===== config.mk =====
export PLATFORM = ihp-sg13g2
export DESIGN_NAME = apb_pwm_capture
export DESIGN_NICKNAME = d
export VERILOG_FILES = /design/src/rtl/apb_pwm_capture.sv
export SDC_FILE = /design/constraint.sdc
export NUM_CORES = 1
export LEC_CHECK = 0
export ABC_AREA = 1
export ABC_CLOCK_PERIOD_IN_PS = 5400
export BUFFER_PORTS_ARGS = -buffer_cell sg13g2_buf_2
export CORE_ASPECT_RATIO = 0.6
export CORE_MARGIN = 25
export CORE_UTILIZATION = 65
export DETAILED_ROUTE_END_ITERATION = 6
export PLACE_DENSITY_LB_ADDON = 0.25
export SETUP_SLACK_MARGIN = 0.15
export SYNTH_ARGS = -nofsm -noshare
export SYNTH_HDL_FRONTEND = slang
export SYNTH_SLANG_ARGS = --single-unit

===== constraint.sdc =====
create_clock -name clk_i -period 5.4 [get_ports clk_i]
set_clock_uncertainty 0.05 [all_clocks]
set_input_delay 1.08 -clock clk_i [delete_from_list [all_inputs] [get_ports clk_i]]
set_output_delay 1.08 -clock clk_i [all_outputs]
set_load 0.05 [all_outputs]

===== src/rtl/apb_pwm_capture.sv =====
// ---------------------------------------------------------------------------
// apb_pwm_capture
//
// APB slave that measures a PWM waveform. The input is synchronised and
// (optionally) glitch filtered. A small FSM then measures the last complete
// high time, the last rise-to-rise period and the number of completed
// periods. A programmable idle timeout detects that the waveform stopped.
//
// Optional feature: define APB_PWM_CAPTURE_GLITCH_FILTER_EN to insert a
// FILTER_LEN-sample glitch filter after the synchroniser.
//
// Ports:
//   clk_i, rst_i        clock, synchronous active-high reset
//   psel_i, penable_i,  APB request (paddr_i[4:2] selects the register)
//   pwrite_i, paddr_i,
//   pwdata_i
//   prdata_o, pready_o, registered APB response, valid for one cycle
//   pslverr_o
//   pwm_i               asynchronous PWM waveform to measure
//   irq_o               level interrupt, irq_en & (valid | overflow | timeout)
//
// Register map: 0x00 CTRL, 0x04 STATUS, 0x08 HIGH_TIME, 0x0C PERIOD,
//               0x10 PULSE_COUNT, 0x14 TIMEOUT; indices 6,7 return an error.
// ---------------------------------------------------------------------------
module apb_pwm_capture #(
    parameter int CNT_W      = 24,
    parameter int FILTER_LEN = 4
) (
    input  logic        clk_i,
    input  logic        rst_i,
    input  logic        psel_i,
    input  logic        penable_i,
    input  logic        pwrite_i,
    input  logic [5:0]  paddr_i,
    input  logic [31:0] pwdata_i,
    output logic [31:0] prdata_o,
    output logic        pready_o,
    output logic        pslverr_o,
    input  logic        pwm_i,
    output logic        irq_o
);

    localparam logic [CNT_W-1:0] CNT_MAX  = '1;
    localparam logic [CNT_W-1:0] CNT_ONE  = CNT_W'(1);
    localparam logic [31:0]      ERR_DATA = 32'hDEADBEEF;

    typedef enum logic [1:0] {ST_IDLE, ST_ARM, ST_HIGH, ST_LOW} state_t;

    // Counters stick at all-ones instead of wrapping.
    function automatic logic [CNT_W-1:0] sat_inc(input logic [CNT_W-1:0] v);
        return (v == CNT_MAX) ? v : v + CNT_ONE;
    endfunction

    if (CNT_W < 2 || CNT_W > 32 || FILTER_LEN < 1) begin : g_bad_cfg
        $error("apb_pwm_capture: CNT_W must be 2..32 and FILTER_LEN >= 1");
    end

    state_t           r_state, w_state_nxt;
    logic             r_sync1, r_sync2, r_lvl_d;
    logic             w_lvl, w_rise, w_fall;
    logic             r_enable, r_irq_en, r_meas_valid, r_ovf, r_tmo, r_irq;
    logic [CNT_W-1:0] r_period_cnt, r_high_cnt, r_high_time, r_period;
    logic [CNT_W-1:0] r_pulse_cnt, r_tmo_lim;
    logic [CNT_W-1:0] w_period_nxt, w_high_nxt;
    logic             w_lat_high, w_lat_per, w_set_valid, w_set_ovf, w_set_tmo, w_tmo_hit;
    logic             r_pready, r_pslverr;
    logic [31:0]      r_prdata, w_rdata;
    logic [2:0]       w_idx;
    logic             w_xfer, w_bad_idx, w_wr, w_wr_ctrl, w_wr_stat, w_wr_tmo, w_clear;
    logic             w_unused;

    assign w_unused = &{1'b0, paddr_i[5], paddr_i[1:0], pwdata_i};

    // Input path: two-flop synchroniser, optional filter, edge-detect flop.
    always_ff @(posedge clk_i) begin
        if (rst_i) begin
            r_sync1 <= 1'b0;
            r_sync2 <= 1'b0;
            r_lvl_d <= 1'b0;
        end else begin
            r_sync1 <= pwm_i;
            r_sync2 <= r_sync1;
            r_lvl_d <= w_lvl;
        end
    end

`ifdef APB_PWM_CAPTURE_GLITCH_FILTER_EN
    localparam int              FILT_W    = $clog2(FILTER_LEN + 1);
    localparam logic [FILT_W-1:0] FILT_LAST = FILT_W'(FILTER_LEN - 1);
    localparam logic [FILT_W-1:0] FILT_ONE  = FILT_W'(1);

    logic              r_filt;
    logic [FILT_W-1:0] r_filt_cnt;

    // The filtered level follows only after FILTER_LEN consecutive samples
    // disagree with it; any agreeing sample restarts the run.
    always_ff @(posedge clk_i) begin
        if (rst_i) begin
            r_filt     <= 1'b0;
            r_filt_cnt <= '0;
        end else if (r_sync2 == r_filt) begin
            r_filt_cnt <= '0;
        end else if (r_filt_cnt == FILT_LAST) begin
            r_filt     <= r_sync2;
            r_filt_cnt <= '0;
        end else begin
            r_filt_cnt <= r_filt_cnt + FILT_ONE;
        end
    end

    assign w_lvl = r_filt;
`else
    assign w_lvl = r_sync2;
`endif

    assign w_rise = w_lvl & ~r_lvl_d;
    assign w_fall = ~w_lvl & r_lvl_d;

    // APB decode. r_pready blocks a held request from re-triggering.
    assign w_idx     = paddr_i[4:2];
    assign w_bad_idx = (w_idx >= 3'd6);
    assign w_xfer    = psel_i & penable_i & ~r_pready;
    assign w_wr      = w_xfer & pwrite_i & ~w_bad_idx;
    assign w_wr_ctrl = w_wr & (w_idx == 3'd0);
    assign w_wr_stat = w_wr & (w_idx == 3'd1);
    assign w_wr_tmo  = w_wr & (w_idx == 3'd5);
    assign w_clear   = w_wr_ctrl & pwdata_i[2];

    always_comb begin
        w_rdata = '0;
        case (w_idx)
            3'd0:    w_rdata = {30'd0, r_irq_en, r_enable};
            3'd1:    w_rdata = {28'd0, w_lvl, r_tmo, r_ovf, r_meas_valid};
            3'd2:    w_rdata = 32'(r_high_time);
            3'd3:    w_rdata = 32'(r_period);
            3'd4:    w_rdata = 32'(r_pulse_cnt);
            3'd5:    w_rdata = 32'(r_tmo_lim);
            default: w_rdata = ERR_DATA;
        endcase
    end

    always_ff @(posedge clk_i) begin
        if (rst_i) r_state <= ST_IDLE;
        else       r_state <= w_state_nxt;
    end

    always_comb begin
        w_state_nxt  = r_state;
        w_period_nxt = r_period_cnt;
        w_high_nxt   = r_high_cnt;
        w_lat_high   = 1'b0;
        w_lat_per    = 1'b0;
        w_set_valid  = 1'b0;
        w_set_ovf    = 1'b0;
        w_set_tmo    = 1'b0;
        w_tmo_hit    = (r_tmo_lim != '0) && (r_period_cnt == r_tmo_lim);
        case (r_state)
            ST_IDLE: if (r_enable) w_state_nxt = ST_ARM;
            ST_ARM: begin
                // Waiting for the first clean rise; a pulse already in progress is skipped.
                if (w_rise) begin
                    w_period_nxt = CNT_ONE;
                    w_high_nxt   = CNT_ONE;
                    w_state_nxt  = ST_HIGH;
                end
            end
            ST_HIGH: begin
                if (w_tmo_hit) begin
                    w_set_tmo   = 1'b1;
                    w_state_nxt = ST_ARM;
                end else begin
                    w_period_nxt = sat_inc(r_period_cnt);
                    if (w_fall) begin
                        w_lat_high  = 1'b1;
                        w_state_nxt = ST_LOW;
                    end else begin
                        w_high_nxt = sat_inc(r_high_cnt);
                    end
                    w_set_ovf = (w_period_nxt == CNT_MAX) || (w_high_nxt == CNT_MAX);
                end
            end
            ST_LOW: begin
                if (w_tmo_hit) begin
                    w_set_tmo   = 1'b1;
                    w_state_nxt = ST_ARM;
                end else if (w_rise) begin
                    w_lat_per    = 1'b1;
                    w_set_valid  = 1'b1;
                    w_period_nxt = CNT_ONE;
                    w_high_nxt   = CNT_ONE;
                    w_state_nxt  = ST_HIGH;
                    w_set_ovf    = (sat_inc(r_pulse_cnt) == CNT_MAX);
                end else begin
                    w_period_nxt = sat_inc(r_period_cnt);
                    w_set_ovf    = (w_period_nxt == CNT_MAX);
                end
            end
            default: w_state_nxt = ST_IDLE;
        endcase
        // Disabling parks the FSM but keeps every measured value.
        if (!r_enable && (r_state != ST_IDLE)) begin
            w_state_nxt  = ST_IDLE;
            w_period_nxt = r_period_cnt;
            w_high_nxt   = r_high_cnt;
            w_lat_high   = 1'b0;
            w_lat_per    = 1'b0;
            w_set_valid  = 1'b0;
            w_set_ovf    = 1'b0;
            w_set_tmo    = 1'b0;
        end
        // A clear command overrides any edge seen in the same cycle.
        if (w_clear) begin
            w_state_nxt  = pwdata_i[0] ? ST_ARM : ST_IDLE;
            w_period_nxt = '0;
            w_high_nxt   = '0;
            w_lat_high   = 1'b0;
            w_lat_per    = 1'b0;
            w_set_valid  = 1'b0;
            w_set_ovf    = 1'b0;
            w_set_tmo    = 1'b0;
        end
    end

    always_ff @(posedge clk_i) begin
        if (rst_i) begin
            r_period_cnt <= '0;
            r_high_cnt   <= '0;
            r_high_time  <= '0;
            r_period     <= '0;
            r_pulse_cnt  <= '0;
            r_tmo_lim    <= '0;
            r_enable     <= 1'b0;
            r_irq_en     <= 1'b0;
            r_meas_valid <= 1'b0;
            r_ovf        <= 1'b0;
            r_tmo        <= 1'b0;
            r_irq        <= 1'b0;
            r_pready     <= 1'b0;
            r_pslverr    <= 1'b0;
            r_prdata     <= '0;
        end else begin
            r_period_cnt <= w_period_nxt;
            r_high_cnt   <= w_high_nxt;
            if (w_lat_high) r_high_time <= r_high_cnt;
            if (w_lat_per)  r_period    <= r_period_cnt;
            if (w_clear)        r_pulse_cnt <= '0;
            else if (w_lat_per) r_pulse_cnt <= sat_inc(r_pulse_cnt);
            if (w_wr_ctrl) begin
                r_enable <= pwdata_i[0];
                r_irq_en <= pwdata_i[1];
            end
            if (w_wr_tmo) r_tmo_lim <= pwdata_i[CNT_W-1:0];
            // Flag priority: clear command, then hardware set, then W1C.
            if (w_clear)                      r_meas_valid <= 1'b0;
            else if (w_set_valid)             r_meas_valid <= 1'b1;
            else if (w_wr_stat && pwdata_i[0]) r_meas_valid <= 1'b0;
            if (w_clear)                      r_ovf <= 1'b0;
            else if (w_set_ovf)               r_ovf <= 1'b1;
            else if (w_wr_stat && pwdata_i[1]) r_ovf <= 1'b0;
            if (w_clear)                      r_tmo <= 1'b0;
            else if (w_set_tmo)               r_tmo <= 1'b1;
            else if (w_wr_stat && pwdata_i[2]) r_tmo <= 1'b0;
            r_irq     <= r_irq_en & (r_meas_valid | r_ovf | r_tmo);
            r_pready  <= w_xfer;
            r_pslverr <= w_xfer & w_bad_idx;
            r_prdata  <= (w_xfer && (!pwrite_i || w_bad_idx)) ? w_rdata : '0;
        end
    end

    assign prdata_o  = r_prdata;
    assign pready_o  = r_pready;
    assign pslverr_o = r_pslverr;
    assign irq_o     = r_irq;

endmodule


======== Word-level counts from Yosys, hierarchy flattened ========
Cells that the tools add are included.
cells by class
  add/sub/neg operators ................... 3
  magnitude comparators ................... 1
  eq/ne operators ......................... 20
  multiplexer cells ....................... 51
  bitwise gates (word level) .............. 20
  reduce and logical (&&, ||, !) cells .... 24
operator list
  operator               number
  $mux 24                13
  $pmux 32 s6            1
  $eq 24x24->1 const B   6
  $pmux 24 s3            2
  $add 24x1->24 const B  3
  $mux 1                 26
  $eq 24x24->1           1
  $reduce_bool 24->1     1
  $mux 2                 7
  $and 1x1->1            12
  $pmux 2 s4             1
  $reduce_bool 2->1      4
  $eq 3x2->1 const B     2
  $eq 3x3->1 const B     2
  $logic_and 1x1->1      6
  $ne 2x2->1 const B     3
  $not 1->1              6
  $reduce_or 2->1        3
  $ne 5x5->1 const B     1
  $reduce_and 5->1       1
  $eq 2x2->1 const B     2
  $ne 4x4->1 const B     1
  $reduce_and 4->1       1
  $eq 3x1->1 const B     1
  10 further kinds       13
storage, ports and cells
  bits in registers ....................... 189
  bits of input ports ..................... 44
  output and inout bits ................... 35
  logic and storage cells ................. 138

======== Logic depth before layout (Yosys ltp) ========
  word-level depth ........................ 12
  gate-level depth with buffers ........... 19
  gate-level depth less buffers ........... 19

======== Worst setup path before layout ========
Ideal clock, no wire load.
  path type ............................... input to register
  start point ............................. input port paddr_i[4]
  end point ............................... register r_period[0]
  library setup time ...................... 126 ps
  data arrival time ....................... 2470 ps
  data required time ...................... 5224 ps
  slack ................................... 2754 ps
  cell stages on the path ................. 15
  path buffers ............................ 3
  cell sequence ........................... nand2_1 inv_1 nor2b_1 nor2b_1 nand2_1 nor2_1 inv_1 nand2_1 nor3_1 nand2_1 nor2_1 buf_1 buf_1 buf_1 a21oi_1
on the way
  cells in the longest elaborated chain, start to end .. 6
  elaborated cells on any way between the ends .. 7
  those cells by class .................... order compare (1); mux (1); bitwise (4); reduce/logical (1)
RTL lines
  item                  RTL line  source
  from (decl)           34        input logic [5:0] paddr_i,
  $ge 3x3->1            121       assign w_bad_idx = (w_idx >= 3'd6);
  $not 1->1             123       assign w_wr = w_xfer & pwrite_i & ~w_bad_idx;
  $and 1x1->1           123
  $and 1x1->1 *         124       assign w_wr_ctrl = w_wr & (w_idx == 3'd0);
  $and 1x1->1 *         127       assign w_clear = w_wr_ctrl & pwdata_i[2];
  $mux 1 *              212       if (w_clear) begin
  to (signal assigned)  245       if (w_lat_per) r_period <= r_period_cnt;
  to (decl)             62        logic [CNT_W-1:0] r_period_cnt, r_high_cnt, r_high_time, r_period;
Every way passes the cells marked *; elsewhere a longest branch is shown, timed or not.
A chain may end at the register's enable or synchronous reset.

======== Worst setup path after layout ========
  start point ............................. input port paddr_i[4]
  end point ............................... register r_pulse_cnt[17]
on the way
  cells in the longest elaborated chain, start to end .. 6
  elaborated cells on any way between the ends .. 8
  those cells by class .................... order compare (1); mux (1); bitwise (4); reduce/logical (2)
RTL lines
  item                                              RTL line  source
  $ge 3x3->1                                        121
  $not 1->1                                         123
  $and 1x1->1                                       123
  $and 1x1->1 *                                     124
  $and 1x1->1 *                                     127
  $mux 1 / $reduce_or 2->1 (equally long branches)  n/a
  to (signal assigned)                              247       else if (w_lat_per) r_pulse_cnt <= sat_inc(r_pulse_cnt);
  to (decl)                                         63        logic [CNT_W-1:0] r_pulse_cnt, r_tmo_lim;
Marks and branches as above.

==> results.md <==
Die:
- The chip height is 180.4 um.
- The core region is 27820 um^2.
- From left edge to right edge, the die measures 267.3 um.
- During I/O placement, the number of pins put on the boundary was 79.
- The die footprint is 48220 um^2.
- Tap insertion was completed with 0 tapcells.
- The floorplan row count is 34.
- The initial core utilization is 66.20%.

Yosys:
- The most repeated cell in the gate-level netlist after synthesis is sg13g2_a21oi_1.
- In the post-synthesis netlist, the biggest area contributors are sg13g2_dfrbpq_1 (48%), sg13g2_a21oi_1 (9.1%), sg13g2_o21ai_1 (6.3%), sg13g2_nand2_1 (5.7%), sg13g2_inv_1 (4.7%).
- After Yosys synthesis, and, or, nand and nor cells account for 19.14% of the synthesized area.
- The area fraction of the dominant cell type after synthesis is 48.41%.
- The count of state elements after synthesis is 182.
- In this run, distinct cell masters in the synthesized netlist total 34.
- The average instance area after synthesis is 14.32 um^2.
- Summing every instance area after synthesis gives 18420 um^2.
- Among all flip-flop cells after synthesis, the most frequent one is sg13g2_dfrbpq_1.
- For this run, the number of Yosys warnings is 1.
- The synthesized netlist devotes 20.73% of its cell area to compound gates.
- The combinational family with the most area after synthesis is compound AO/OA/AOI/OAI gates.
- The xor-xnor portion of the synthesized cell area is 2.916%.
- sg13g2_dfrbpq_1 takes more of the synthesized area than any other cell.
- Sequential cells were found to cover 48.41% of the synthesized design area.
- Counting instances in the post-synthesis netlist gives the leading cell types as sg13g2_a21oi_1 (184), sg13g2_dfrbpq_1 (182), sg13g2_inv_1 (160), sg13g2_nand2_1 (144), sg13g2_o21ai_1 (128).
- The cell count after synthesis is 1286.
- The multiplexer share of the synthesized area is 0.09852%.

Setup path:
- The worst register-to-register path ends at r_ovf$_SDFFE_PP0P_.
- The data arrival time of the critical path is 3.50 ns.
- STA puts the critical path data required time at 5.60 ns.
- The setup slack on the worst flop-to-flop path is 2.16 ns.
- The kind of start point of the critical path is an input pin.
- The worst setup path is captured at a register.
- In this run the critical register-to-register path is launched from r_period_cnt[0]$_SDFFE_PP0P_.
- The count of cells along the worst register-to-register path is 16.
- The class of the most critical setup path is input pin to register.
- In this run the worst path has a maximum fanout of 8.

Pwr:
- The worst IR drop on VDD is 1583 uV.
- The power after layout is 0.003244 W.
- The total leakage power is 501.8 nW.
- The cell area power density is 148.8 nW/um^2.

Clocking:
- The total CTS buffers is 49.
- The library cell used as clock root buffer is sg13g2_buf_8.
- The post-CTS clock slew at the launch and capture registers of the worst setup and hold paths is 0.03 ns.
- The number of gates resized after CTS was 0.
- TritonCTS built the clock tree.
- The post-CTS setup repair buffer count is 0.
- The maximum level of the CTS H-tree is 5.
- The maximum clock path buffer count is 3.
- The cts-stage hold buffer count is 0.
- The clock net sink count is 182.
- Clock latency on the worst-skew pair, taken at its later pin, is 0.37 ns.

Global routing:
- The first global-routing pass estimated 65500 um of wire.
- The number of antenna violations at the first check in global routing is 0.
- The number of global-route vias before repair was 9946.
- The overall routing resource usage is 11.33%.
- Summed over all layers, the global routing overflow is 0.
- Entering global routing, the biggest net connects 17 pins.

STA:
- The number of max-fanout violations in the final report is 1.
- The worst hold slack across all endpoints is 0.2195 ns.
- The minimum clock period is 3.297 ns.
- The number of pins with negative max-slew slack in the final report came to 0.
- The final setup violation count is 0.
- For the pin with the worst max-slew slack, the measured transition is 0.4535 ns.
- Setup repair after global routing left no endpoint under its margin.
- Headroom to the max-slew limit came out at 81.91%.
- The highest attainable clock frequency is 303.3 MHz.
- In the final timing run, aggregate negative setup slack is 0 ns.
- The part of the cycle the worst path needs is 61.05%.
- The final hold violation count was 0.

Place:
- The number of cells in the design after placement is 1528.
- The number of I/O port buffers is 65.
- The placed wire-length estimate after detailed placement is 32750 um.
- At the end of routability-driven placement, the weighted congestion stood at 0.5599.

Routing:
- The number of DRC markers in iteration 0 is 695.
- In this run the remaining antenna-violating nets after routing total 0.
- The total detailed-routing wirelength is 42080 um.
- The routed layout has 9908 vias.
- The per-cell via count in the routed design is 6.243.
- For this run, design rule violations remaining after detail routing come to 0.
- After detailed routing, the average wire length per cell comes to 26.51 um.
- The first TritonRoute pass finished after 5 iterations.

Worst hold path:
- The min-delay analysis places its worst path in the category register to register.
- The worst hold endpoint is r_sync2$_SDFF_PP0_.
- Counting instances, the worst hold path has a depth of 1.
- The start point of the worst min-delay path is r_sync1$_SDFF_PP0_.

Final layout:
- Relative to the synthesized area, the layout overhead comes to 18.41%.
- The number of nets in the finished design is 1623.
- The footprint of the multi-input gates is 7900 um^2.
- The share of cells above drive strength 1 is 8.948%.
- Cells fill 78.39% of the core in the end.
- After filler insertion, the fill cell instance count of the layout stands at 1159.
- The area taken by flip-flops and latches is 8916 um^2.
- The final cell count without fillers is 1587.
- The number of antenna cells inserted is 0.

Run status:
- The final reports fail on fanout limit.
- The run finished, with violations left.

Job:
- The count of max-cap constraint violations is 0.
cell usage in the layout, fill, tap and decap left out, types with 2 or more instances in the layout:
| cell type | count |
|---|---|
| sg13g2_a21oi_1 | 184 |
| sg13g2_dfrbpq_1 | 182 |
| sg13g2_tiehi | 182 |
| sg13g2_inv_1 | 170 |
| sg13g2_nand2_1 | 144 |
| sg13g2_o21ai_1 | 128 |
| sg13g2_nor2_1 | 114 |
| sg13g2_buf_1 | 88 |
| sg13g2_buf_2 | 65 |
| sg13g2_a22oi_1 | 46 |
| sg13g2_nand3_1 | 35 |
| sg13g2_buf_8 | 33 |
| sg13g2_xnor2_1 | 28 |
| sg13g2_a221oi_1 | 27 |
| sg13g2_nand4_1 | 26 |
| sg13g2_nor3_1 | 26 |
| sg13g2_buf_16 | 16 |
| sg13g2_nor2b_1 | 15 |
| sg13g2_nand2b_1 | 14 |
| sg13g2_nor3_2 | 10 |
| sg13g2_xor2_1 | 9 |
| sg13g2_nor2_2 | 8 |
| sg13g2_nor4_1 | 7 |
| sg13g2_and2_1 | 6 |
| sg13g2_nand3b_1 | 5 |
| sg13g2_nand2_2 | 5 |
| sg13g2_a21oi_2 | 4 |
| sg13g2_a21o_1 | 3 |
| sg13g2_tielo | 2 |
report_power, final:
group	switching, W	internal (W)	total (W)
clock	0.000442	0.000885	0.00133
sequential	0.00000237	0.00183	0.00183
combinational	0.0000630	0.0000207	0.0000838
final cells by class:
type | instances | area share (%)
Clock buffer | 49 | 6.897
Clock inverter | 10 | 0.2496
Inverter | 160 | 3.993
Multi-Input combinational cell | 849 | 36.22
Sequential cell | 182 | 40.88
Tie cell | 184 | 6.123
Timing Repair Buffer | 153 | 5.632
metal layers:
metal,up-vias,routed length [um],share of wire (%),track usage [%]
Metal1,4886,-,-,-
Metal2,4529,19000,45,25.53
Metal3,465,20250,48,19.74
Metal4,28,2532,6.0,0.4594
Metal5,-,292,0.69,0.1550
per-stage QoR:
step	setup slack (ns)	area, um^2
after floorplan	2.754	19740
after global placement	1.939	20250
after detailed placement	1.834	20250
after CTS	2.222	21810
after global routing	1.927	21810
final	2.103	21810
worst max-delay path: stages:
cell and delay [ns]:
sg13g2_buf_2 0.07, sg13g2_nand2_1 0.27, sg13g2_inv_1 0.17, sg13g2_nor2b_1 0.08, sg13g2_nor2b_1 0.10, sg13g2_nand2_1 0.10, sg13g2_nor2_1 0.13, sg13g2_inv_1 0.07
sg13g2_nand2_1 0.10, sg13g2_nor3_1 0.12, sg13g2_nand2_1 0.09, sg13g2_nor2_1 0.15, sg13g2_buf_1 0.21, sg13g2_buf_1 0.18, sg13g2_buf_1 0.21, sg13g2_buf_1 0.18
sg13g2_o21ai_1 0.09, sg13g2_a21oi_1 0.07
worst max-delay path by stage:
stage | start | to | slack, ns | cells after the start
global route | paddr_i[4] | r_pulse_cnt[17]$_SDFFE_PP0P_ | 1.93 | 18
CTS | paddr_i[4] | r_pulse_cnt[17]$_SDFFE_PP0P_ | 2.22 | 18
detailed placement | paddr_i[4] | r_pulse_cnt[17]$_SDFFE_PP0P_ | 1.83 | 18
finish | paddr_i[4] | r_pulse_cnt[17]$_SDFFE_PP0P_ | 2.10 | 18
global placement | paddr_i[4] | r_pulse_cnt[18]$_SDFFE_PP0P_ | 1.94 | 18
floorplan | paddr_i[4] | r_period[0]$_SDFFE_PP0P_ | 2.75 | 15
flip-flops by register name, indices dropped and copies added (netlist names):
register and count:
pready_o 1, r_irq_en 1, prdata_o 25, r_high_time 24, r_high_cnt 24, r_sync1 1, r_pulse_cnt 24, r_ovf 1
r_lvl_d 1, r_sync2 1, r_tmo 1, r_state 2, r_period_cnt 24, r_meas_valid 1, irq_o 1, pslverr_o 1
r_tmo_lim 24, r_enable 1, r_period 24
kinds of logic after synthesis:
| logic type | count (synthesis) |
|---|---|
| DFF | 182 |
| buffers and inverters | 253 |
| muxes | 1 |
| and+or+nand+nor | 419 |
| xor gates and xnor gates | 37 |
| AOI/OAI and AO/OA | 392 |
| other | 2 |
No activity file was read; power rests on OpenSTA's default activity.
